--- src/rtl/write_skid_buffer_fifo.sv ---
// Show-ahead FIFO: a 2-entry write-side skid register stage feeding a DEPTH-entry array (capacity DEPTH+2).
// Define KANAGAWA_WRITE_SKID_FIFO_ASSERT_EN to elaborate simulation-only consistency assertions.
module write_skid_buffer_fifo #(
  parameter int DEPTH              = 32,
  parameter int WIDTH              = 32,
  parameter int ALMOSTFULL_ENTRIES = 0
) (
  input  logic             clock,
  input  logic             rst,
  input  logic             wrreq,
  input  logic [WIDTH-1:0] data,
  output logic             full,
  output logic             overflow_out,
  input  logic             rdreq,
  output logic             empty,
  output logic [WIDTH-1:0] q,
  output logic             underflow_out
);

  localparam int PW = (DEPTH > 1) ? $clog2(DEPTH) : 1;
  localparam int CW = $clog2(DEPTH + 3);
  localparam logic [PW-1:0] LAST    = PW'(DEPTH - 1);
  localparam logic [CW-1:0] DEPTH_C = CW'(DEPTH);
  localparam logic [CW-1:0] FULL_AT = CW'(DEPTH + 2 - ALMOSTFULL_ENTRIES);

  logic [WIDTH-1:0] skid0_q, skid0_d, skid1_q, skid1_d;
  logic [1:0]       skid_cnt_q, skid_cnt_d;
  logic [PW-1:0]    wr_ptr_q, wr_ptr_d, rd_ptr_q, rd_ptr_d;
  logic [CW-1:0]    arr_cnt_q, arr_cnt_d;
  logic             full_q, full_d, ovf_q, ovf_d, unf_q, unf_d;
  logic [WIDTH-1:0] mem_q [DEPTH];
  logic             accept, xfer, rd_ok;

  function automatic logic [PW-1:0] ptr_inc(input logic [PW-1:0] p);
    return (p == LAST) ? '0 : p + PW'(1);
  endfunction

  always_comb begin
    empty  = (arr_cnt_q == '0);
    accept = wrreq & ~full_q;
    // Transfer looks only at registered counts so wrreq/rdreq never reach the array side.
    xfer   = (skid_cnt_q != 2'd0) && (arr_cnt_q < DEPTH_C);
    rd_ok  = rdreq & ~empty;

    skid0_d    = skid0_q;
    skid1_d    = skid1_q;
    skid_cnt_d = skid_cnt_q;
    if (xfer) begin
      skid0_d    = skid1_q;
      skid_cnt_d = skid_cnt_q - 2'd1;
    end
    if (accept) begin
      if (skid_cnt_d == 2'd0) skid0_d = data;
      else                    skid1_d = data;
      skid_cnt_d = skid_cnt_d + 2'd1;
    end

    wr_ptr_d  = xfer  ? ptr_inc(wr_ptr_q) : wr_ptr_q;
    rd_ptr_d  = rd_ok ? ptr_inc(rd_ptr_q) : rd_ptr_q;
    arr_cnt_d = arr_cnt_q + CW'(xfer) - CW'(rd_ok);

    full_d = (skid_cnt_d == 2'd2) || ((CW'(skid_cnt_d) + arr_cnt_d) >= FULL_AT);
    ovf_d  = wrreq & full_q;
    unf_d  = rdreq & empty;
  end

  always_ff @(posedge clock) begin
    if (rst) begin
      skid_cnt_q <= '0;
      wr_ptr_q   <= '0;
      rd_ptr_q   <= '0;
      arr_cnt_q  <= '0;
      full_q     <= 1'b0;
      ovf_q      <= 1'b0;
      unf_q      <= 1'b0;
    end else begin
      skid_cnt_q <= skid_cnt_d;
      wr_ptr_q   <= wr_ptr_d;
      rd_ptr_q   <= rd_ptr_d;
      arr_cnt_q  <= arr_cnt_d;
      full_q     <= full_d;
      ovf_q      <= ovf_d;
      unf_q      <= unf_d;
    end
  end

  always_ff @(posedge clock) begin
    skid0_q <= skid0_d;
    skid1_q <= skid1_d;
    if (xfer && !rst) mem_q[wr_ptr_q] <= skid0_q;
  end

  assign full          = full_q;
  assign overflow_out  = ovf_q;
  assign underflow_out = unf_q;
  assign q             = mem_q[rd_ptr_q];

`ifdef KANAGAWA_WRITE_SKID_FIFO_ASSERT_EN
  always_ff @(posedge clock) begin
    if (!rst) begin
      assert (!(wrreq && full_q))            else $error("write_skid_buffer_fifo: write while full");
      assert (!(rdreq && empty))             else $error("write_skid_buffer_fifo: read while empty");
      assert (skid_cnt_q <= 2'd2)            else $error("write_skid_buffer_fifo: skid count > 2");
      assert (arr_cnt_q <= DEPTH_C)          else $error("write_skid_buffer_fifo: array count > DEPTH");
      assert (empty == (arr_cnt_q == '0))    else $error("write_skid_buffer_fifo: empty disagrees with count");
      assert (!(skid_cnt_q == 2'd2 && !full_q)) else $error("write_skid_buffer_fifo: skid full but full low");
    end
  end
`endif

endmodule

--- config.mk ---
export PLATFORM = ihp-sg13g2
export DESIGN_NAME = write_skid_buffer_fifo
export DESIGN_NICKNAME = d
export VERILOG_FILES = /design/src/rtl/write_skid_buffer_fifo.sv
export SDC_FILE = /design/constraint.sdc
export NUM_CORES = 1
export LEC_CHECK = 0
export ABC_AREA = 1
export BUFFER_PORTS_ARGS = -buffer_cell sg13g2_buf_4
export CAP_MARGIN = 10
export CORE_ASPECT_RATIO = 1.25
export CORE_MARGIN = 20
export CORE_UTILIZATION = 35
export CTS_CLUSTER_SIZE = 4
export DETAILED_ROUTE_END_ITERATION = 10
export PLACE_DENSITY = 0.56
export REMOVE_ABC_BUFFERS = 1
export SLEW_MARGIN = 20
export SYNTH_ARGS = -nofsm -noshare
export SYNTH_HDL_FRONTEND = slang
export SYNTH_SLANG_ARGS = --single-unit
--- constraint.sdc ---
create_clock -name clock -period 1.5 [get_ports clock]
set_clock_uncertainty 0.05 [all_clocks]
set_input_delay 0.15 -clock clock [delete_from_list [all_inputs] [get_ports clock]]
set_output_delay 0.15 -clock clock [all_outputs]
set_load 0.02 [all_outputs]
==> results_dict.tcl, run 1 <==
set metrics [dict create \
    grt_max_degree 17 \
    crit_path_end_kind "output pin" \
    seqCellArea_mm2 0.0546 \
    globalplace.congestion 0.471 \
    insertion_delay_ps 450 \
    netlist_area_mm2 0.0960 \
    yosysTopAreaCell "dfrbpq_1" \
    period_minus_slack_ps 2090 \
    ant_nets 0 \
    setup_ws_ps -592 \
    dp_hpwl_um 180000 \
    core-area_mm2 0.272 \
    critPathMaxStageDelay_ps 210 \
    layout_commonest_cell "o21ai_1" \
    final-instance-count-excl-fill 8305 \
    min_path_type "in -> reg" \
    hold_depth 3 \
    drv_slew 0 \
    worst_hold_path.endpoint "overflow_out" \
    die_area_mm2 0.318 \
    rsz0062_at_grt "yes" \
    synth_top_area_frac 0.569 \
    cts_buffer_depth 4 \
    ys_ff_latch 1114 \
    grt_pass1_wl_um 360000 \
    dr.pass1.iters 5 \
    tns_ps -27730 \
    grtUsagemetal2 0.240 \
    netlist_instances 5958 \
    critPathLaunchType "flip-flop" \
    syn_area_per_cell_um2 16.1 \
    top_usage_layer "Metal2" \
    ios 72 \
    fp.dieW_um 508 \
    grt.total_usage 0.0980 \
    min_period_over_period 1.39 \
    dp_slack_ps -452 \
    violations "fanout limit, setup timing" \
    r2r-end "full" \
    setup_viol 410 \
    start_util 0.352 \
    worst_pin_slew_ps 423 \
    maxCapViolCount 0 \
    synthDistinctLibCells 29 \
    grt_use_metal3 0.157 \
    drt_iter0_markers 2540 \
    use_metal4 0.00178 \
    power.density_mw_per_mm2 737 \
    drt-total-wl_um 249000 \
    grt_antenna_before_repair 2 \
    crit_buf_inv 7 \
    grt_pass1_vias 47400 \
    wl_per_cell_um 30.0 \
    hold_violations 0 \
    p_total_mw 107 \
    cpMaxStageDelayCell "dfrbpq_2" \
    cts_tree "done" \
    max_freq_ghz 0.478 \
    multiInputGateArea_mm2 0.0354 \
    crit_top_cell "buf_8" \
    final_cell_mix "1411 x o21ai_1, 1114 x tiehi, 1111 x dfrbpq_1" \
    status "finished with violations" \
    p_leak_nw 9330 \
    maxSlewHeadroom 0.831 \
    num-fill-cells 14500 \
    nNetsFinal 8301 \
    synth.top_cells.by_area "dfrbpq_1 57%, o21ai_1 13%, nand2_1 9.1%, a21oi_1 5.2%, buf_1 2.4%" \
    avgViaCountPerCell 5.75 \
    hold_start "wrreq" \
    path_clk_slew_ps 20 \
    layout-area-overhead-vs-synth_pct 51.2 \
    required_ps 1300 \
    die_y_um 626 \
    placementRows 154 \
    r2r_setup_slack_ps -120 \
    root_buffer "buf_16" \
    tap_cells 0 \
    worstReg2RegStart "skid_cnt_q[1]" \
    crit_arrival_ps 1890 \
    drive_above_1_share 0.184 \
    cp_top_family "buffers and inverters" \
    drv_fanout 1 \
    drc 0 \
    ir_drop_mv 18.5 \
    port_buffers 71 \
    antenna-diode-count 0 \
    r2r.worst_path.cells 15 \
    yosysSeqAreaShare 0.569 \
    crit_type "reg -> out" \
    overflow 0 \
    cts_made_buffers 360 \
    cp_max_fo 4 \
    clock_sinks 1114 \
    yosys_warnings 1 \
    worstPathCellList "buf_2, buf_8, buf_16, buf_1, buf_1, a21oi_1, a22oi_1, nand2b_1, nand3_1, and2_1, a22oi_1, buf_8, buf_8" \
    dp.cells 7711 \
    ctsHtreeMaxLevel 6 \
    vias 47700 \
]
## kinds of logic after synthesis
family | Yosys count | synth area share
other cells | 1 | 0.0000756
xor+xnor | 6 | 0.000907
compound gates | 2197 | 0.216
simple gates | 1773 | 0.144
buf+inv | 867 | 0.0707
flops | 1114 | 0.569
## per-layer routing
metal / up-vias / routed length [um]
Metal5: - / 135
Metal4: 11 / 8650
Metal3: 1093 / 108000
Metal2: 22000 / 133000
Metal1: 24600 / -
## how the worst max path moves through the flow
stage	from	to	slack (ps)	cells past startpoint
2_1_floorplan	flip-flop	q[13]	-13110	7
3_3_place_gp	flip-flop	q[6]	-250	11
3_5_place_dp	flip-flop	q[22]	-450	13
4_1_cts	flip-flop	q[6]	-710	12
5_1_grt	flip-flop	q[3]	-810	11
6_report	flip-flop	q[25]	-590	13
## cells in the mapped netlist
master / instances
a21o_1: 154
a21oi_1: 553
a221oi_1: 18
a22oi_1: 61
and2_1: 36
and3_1: 5
buf_1: 311
buf_2: 187
buf_4: 84
buf_8: 3
dfrbpq_1: 1114
inv_1: 279
inv_2: 3
nand2_1: 1210
nand2_2: 14
nand2b_1: 146
nand3_1: 195
nand3b_1: 8
nand4_1: 1
nor2_1: 74
nor2_2: 1
nor2b_1: 16
nor2b_2: 2
nor3_1: 62
nor4_1: 3
o21ai_1: 1411
tiehi: 1
xnor2_1: 3
xor2_1: 3
## state kept, by name, summed over array words and instances (netlist names), named ones only
register	cells
arr_cnt_q	6
full	1
mem_q	1024
overflow_out	1
rd_ptr_q	5
skid0_q	32
skid1_q	32
skid_cnt_q	2
underflow_out	1
wr_ptr_q	5
## worst reg2reg max path: stages (launching register included)
cell and delay (ps):
dfrbpq_1 170, o21ai_1 160, buf_2 140, nand3_1 160, nand2_1 80, nand2_2 70
nand2_2 60, nand2_2 70, nand3_1 80, buf_1 90, nand3_1 80, nand2_1 70
nand3_1 100, nand2_2 50, nand2_2 40, nand2_2 30
## stage by stage
stage | hold slack, ps | cell area (um^2) | utilization
after floorplan | 153 | 98800 | -
after global placement | 224 | 115000 | 0.424
after detailed placement | 228 | 116000 | 0.424
after CTS | 47.8 | 137000 | 0.504
after global routing | 37.0 | 145000 | 0.533
final | 206 | 145000 | 0.533
## layout make-up
| type | count | share of cell area |
|---|---|---|
| multi-input cells | 3976 | 0.244 |
| clock inverters | 1 | 0.0000500 |
| tie cells | 1114 | 0.0557 |
| repair buffers | 1417 | 0.188 |
| clock buffers | 401 | 0.125 |
| flip-flops and latches | 1114 | 0.376 |
| inverters | 282 | 0.0108 |
## timing repair
item                                    in CTS  in global routing
pin swaps                                  116                169
gates resized for setup                    294                646
gates cloned                                 0                  0
endpoints found under the setup margin    1031                917
hold buffers                                36                  0
setup buffers                               55                121
hold endpoints to repair                    74                  0
## report_power, final
part           internal [mW]  switching [mW]
sequential              42.2           0.496
combinational           5.57            6.41
clock                   38.7            13.6
total                   86.5            20.5
No activity file was read; power rests on OpenSTA's default activity.
==> run 2: changes to the inputs <==
--- a/config.mk
+++ b/config.mk
@@ -15,6 +15,7 @@
 export DETAILED_ROUTE_END_ITERATION = 10
 export PLACE_DENSITY = 0.56
 export REMOVE_ABC_BUFFERS = 1
+export SKIP_CTS_REPAIR_TIMING = 1
 export SLEW_MARGIN = 20
 export SYNTH_ARGS = -nofsm -noshare
 export SYNTH_HDL_FRONTEND = slang
==> run 2 against run 1 <==
Against the previous run:
- register-to-register slack lost 50 ps
- via count decreased by 0.59%
- setup slack lost 20 ps
- sequential share of layout area increased by 0.70 points
- the flow still finishes with violations (fanout limit, setup timing)
==> results_dict.tcl, run 2 (same netlist as run 1, synthesis figures left out) <==
set metrics [dict create \
    grt.total_usage 0.0972 \
    grt_pass1_vias 46800 \
    vias 47500 \
    ios 72 \
    die_y_um 626 \
    min_period_over_period 1.41 \
    worst_pin_slew_ps 478 \
    layout_commonest_cell "o21ai_1" \
    insertion_delay_ps 450 \
    cts_tree "done" \
    drt-total-wl_um 246000 \
    tap_cells 0 \
    start_util 0.352 \
    dr.pass1.iters 5 \
    hold_violations 0 \
    die_area_mm2 0.318 \
    core-area_mm2 0.272 \
    path_clk_slew_ps 20 \
    ant_nets 0 \
    root_buffer "buf_16" \
    status "finished with violations" \
    crit_arrival_ps 1910 \
    port_buffers 71 \
    dp_hpwl_um 180000 \
    regMostFlops "mem_q" \
    setup_viol 869 \
    cpMaxStageDelayCell "dfrbpq_2" \
    crit_type "reg -> out" \
    violations "fanout limit, setup timing" \
    clock_sinks 1114 \
    worstPathCellList "inv_4, buf_16, buf_16, buf_2, buf_1, a21o_1, a21oi_1, o21ai_1, nand3_1, and2_1, a22oi_1, buf_8, buf_8" \
    globalplace.congestion 0.471 \
    drt_iter0_markers 2371 \
    tns_ps -72620 \
    grt_antenna_before_repair 1 \
    required_ps 1300 \
    whs_ps 207 \
    wl_per_cell_um 29.8 \
    drv_fanout 1 \
    p_total_mw 106 \
    drc 0 \
    power.density_mw_per_mm2 746 \
    min_path_type "in -> reg" \
    grt_max_degree 17 \
    overflow 0 \
    maxCapViolCount 0 \
    cts_buffer_depth 4 \
    nNetsFinal 8256 \
    period_minus_slack_ps 2110 \
    maxSlewHeadroom 0.809 \
    layout-area-overhead-vs-synth_pct 48.4 \
    p_leak_nw 9430 \
    biggestRegsByFlops "mem_q x1024, skid0_q x32, skid1_q x32" \
    critPathLaunchType "flip-flop" \
    ctsHtreeMaxLevel 6 \
    max_freq_ghz 0.473 \
    ir_drop_mv 24.7 \
    fp.dieW_um 508 \
    crit_path_end_kind "output pin" \
    setup_ws_ps -612 \
    placed_area_mm2 0.116 \
    placementRows 154 \
    grt_pass1_wl_um 356000 \
    rsz0062_at_grt "yes" \
    critPathMaxStageDelay_ps 220 \
    drive_above_1_share 0.172 \
    final_cell_mix "1411 x o21ai_1, 1114 x tiehi, 1112 x nand2_1" \
    avgViaCountPerCell 5.75 \
    cp_max_fo 7 \
    fin_area_mm2 0.142 \
    antenna-diode-count 0 \
    drv_slew 0 \
    largest_reg_flops 1024 \
    cts_made_buffers 360 \
]
run 2: cell types whose count changed in the layout (fill, tap and decap cells not counted), sizes merged:
cell / change
buf: -44
dlygate4sd3: -1
run 2: worst paths after layout:
path	from	end	slack, ps	depth (start not counted)
max reg2reg	arr_cnt_q[5]	mem_q[9][11]	-170	15
max	flip-flop	q[25]	-610	13
min	wrreq	overflow_out	210	3
min reg2reg	mem_q[8][16]	mem_q[8][16]	230	2
run 2: cell type report:
cell class	count	area, um^2
inverter	282	1560
sequential	1114	54600
timing repair buffer	1372	24900
clock buffer	401	18200
fill	14700	130000
multi-input combinational	3976	35200
clock inverter	1	7.26
tie	1114	8080
run 2: through the flow:
| stage | utilization | std cells | worst slack (ps) |
|---|---|---|---|
| final | 0.523 | 8260 | -612 |
| after floorplan | - | 6486 | -13110 |
| after detailed placement | 0.424 | 7711 | -452 |
| after CTS | 0.491 | 8113 | -1010 |
| after global placement | 0.424 | 7702 | -250 |
| after global routing | 0.523 | 8260 | -846 |
run 2: worst max-delay path: cells and delay by family (launching register included):
family | cells | cell delay [ps]
simple gates | 2 | 220
compound gates | 4 | 400
buf+inv | 7 | 620
flops | 1 | 220
run 2: per-layer routing:
metal	share of wire	vias up	wire, um	track usage
Metal1	-	24500	-	-
Metal2	0.53	21900	130000	0.238
Metal3	0.43	1075	107000	0.156
Metal4	0.037	8	9110	0.00148
Metal5	0.00031	-	77	0.000159
run 2: power breakdown:
part	switching, mW	internal, mW
Sequential	0.500	42.2
Clock	13.6	38.7
Combinational	6.23	4.99
Total	20.3	85.9
==> run 3: changes to the inputs <==
--- a/config.mk
+++ b/config.mk
@@ -5,7 +5,6 @@
 export SDC_FILE = /design/constraint.sdc
 export NUM_CORES = 1
 export LEC_CHECK = 0
-export ABC_AREA = 1
 export BUFFER_PORTS_ARGS = -buffer_cell sg13g2_buf_4
 export CAP_MARGIN = 10
 export CORE_ASPECT_RATIO = 1.25
==> run 3 against run 2 <==
Against the previous run:
- the flow still finishes with violations (fanout limit, setup timing)
- synthesized area decreased by 1.9%
- combinational power decreased by 22%
- synthesized cell count decreased by 47%
- cell count decreased by 38%
- critical path depth decreased by 4
- largest cell class unchanged
==> results_dict.tcl, run 3 <==
set metrics [dict create \
    avgViaCountPerCell 5.74 \
    worstReg2RegStart "skid_cnt_q[1]" \
    hold_violations 0 \
    crit_top_cell "buf_8" \
    grt_pass1_vias 32700 \
    maxCapViolCount 0 \
    synthTopCellsByCount "1153 x mux2_1, 1114 x dfrbpq_1, 319 x mux4_1, 177 x buf_1, 73 x buf_4" \
    die_y_um 620 \
    yosysTopAreaCell "dfrbpq_1" \
    insertion_delay_ps 450 \
    r2r-end "mem_q[11][1]" \
    ctsHtreeMaxLevel 6 \
    seqCellArea_mm2 0.0546 \
    grt_antenna_before_repair 0 \
    hold_start "wrreq" \
    ys_ff_latch 1114 \
    worst_hold_path.endpoint "overflow_out" \
    min_period_over_period 1.27 \
    power.density_mw_per_mm2 790 \
    die_area_mm2 0.313 \
    ios 72 \
    status "finished with violations" \
    cts_made_buffers 360 \
    drv_fanout 1 \
    globalplace.congestion 0.476 \
    biggestRegsByFlops "mem_q x1024, skid0_q x32, skid1_q x32" \
    dp.cells 4594 \
    grt.total_usage 0.0787 \
    critPathLaunchType "flip-flop" \
    dp_hpwl_um 140000 \
    synthDistinctLibCells 39 \
    netlist_instances 3149 \
    min_path_type "in -> reg" \
    ant_nets 0 \
    placementRows 152 \
    crit_arrival_ps 1700 \
    port_buffers 71 \
    drive_above_1_share 0.189 \
    syn_area_per_cell_um2 29.9 \
    setup_viol 57 \
    period_minus_slack_ps 1900 \
    drt-total-wl_um 193000 \
    p_leak_nw 9800 \
    drv_slew 0 \
    synth_top_flop_cell "dfrbpq_1" \
    r2r.worst_path.cells 12 \
    final_cell_mix "1140 x mux2_1, 1114 x tiehi, 1110 x dfrbpq_1" \
    rsz0062_at_grt "yes" \
    grt_pass1_wl_um 278000 \
    max_freq_ghz 0.526 \
    vias 29400 \
    setup_ws_ps -402 \
    root_buffer "buf_16" \
    wl_per_cell_um 37.8 \
    layout_commonest_cell "mux2_1" \
    clock_sinks 1114 \
    drc 0 \
    required_ps 1300 \
    synth_top_area_frac 0.579 \
    crit_path_end_kind "output pin" \
    cpMaxStageDelayCell "mux4_1" \
    dr.pass1.iters 5 \
    ir_drop_mv 19.4 \
    maxSlewHeadroom 0.845 \
    antenna-diode-count 0 \
    netlist_area_mm2 0.0942 \
    violations "fanout limit, setup timing" \
    crit_type "reg -> out" \
    start_util 0.354 \
    layout-area-overhead-vs-synth_pct 38.2 \
    dp_slack_ps -149 \
    cp_max_fo 8 \
    fp.dieW_um 504 \
    cts_tree "done" \
    largest_reg_flops 1024 \
    multiInputGateArea_mm2 0.0349 \
    synth_most_common_cell "mux2_1" \
    hold_depth 3 \
    synth.top_cells.by_area "dfrbpq_1 58%, mux2_1 22%, mux4_1 13%, buf_8 1.5%, buf_1 1.4%" \
    cp_top_family "buffers and inverters" \
    final-instance-count-excl-fill 5114 \
    nNetsFinal 5110 \
    worstPathCellList "buf_8, buf_8, buf_1, mux4_1, mux4_1, nand2_1, o21ai_1, buf_4, buf_8" \
    grt_max_degree 17 \
    cts_buffer_depth 4 \
    overflow 0 \
    crit_buf_inv 5 \
    r2r_setup_slack_ps -60 \
    num-fill-cells 13900 \
    regMostFlops "mem_q" \
    whs_ps 224 \
    critPathMaxStageDelay_ps 240 \
    core-area_mm2 0.266 \
    worst_pin_slew_ps 388 \
    path_clk_slew_ps 20 \
    drt_iter0_markers 942 \
    yosys_warnings 1 \
    tap_cells 0 \
    yosysSeqAreaShare 0.579 \
]
-- run 3: cell families after synthesis --
kind of cell | synth area share
flops | 0.579
xor+xnor | 0.00262
compound gates | 0.00281
other cells | 0.0000770
simple gates | 0.0123
buf+inv | 0.0516
mux | 0.351
-- run 3: power breakdown --
part	internal, mW	switching, mW
registers	41.6	0.498
clock network	38.7	13.3
logic	5.28	3.48
-- run 3: cell type report --
class | instances | share of cell area
clock buffer | 401 | 0.140
clock inverter | 1 | 0.0000557
inverter | 6 | 0.000265
multi-input combinational | 1644 | 0.268
sequential | 1114 | 0.419
tie | 1114 | 0.0621
timing repair buffer | 834 | 0.110
-- run 3: metal layers --
layer	part of all wire	track usage	wire, um	up-vias
Metal1	-	-	-	15700
Metal2	0.55	0.190	106000	13500
Metal3	0.45	0.130	86300	160
Metal4	0.0066	0.000656	1280	0
Metal5	0	0	0	-
-- run 3: worst max path at each step --
stage / start / depth (start not counted) / to / slack, ps
6_report: flip-flop / 9 / q[8] / -400
5_1_grt: flip-flop / 7 / q[19] / -600
4_1_cts: flip-flop / 7 / q[19] / -720
3_5_place_dp: flip-flop / 7 / q[19] / -150
3_3_place_gp: flip-flop / 7 / q[19] / -180
2_1_floorplan: flip-flop / 4 / q[8] / -6670
-- run 3: per-stage QoR --
stage	utilization	total power, mW	area (um^2)	setup TNS [ps]
after CTS	0.475	103	126000	-39260
after floorplan	-	48.7	97500	-1054610
after global routing	0.489	105	130000	-26730
final	0.489	103	130000	-12230
after global placement	0.406	50.6	108000	-19220
after detailed placement	0.406	50.6	108000	-19390
-- run 3: worst min-delay path, cell delays in order --
cell	delay, ps
dlygate4sd3_1	360
buf_4	80
and3_1	70
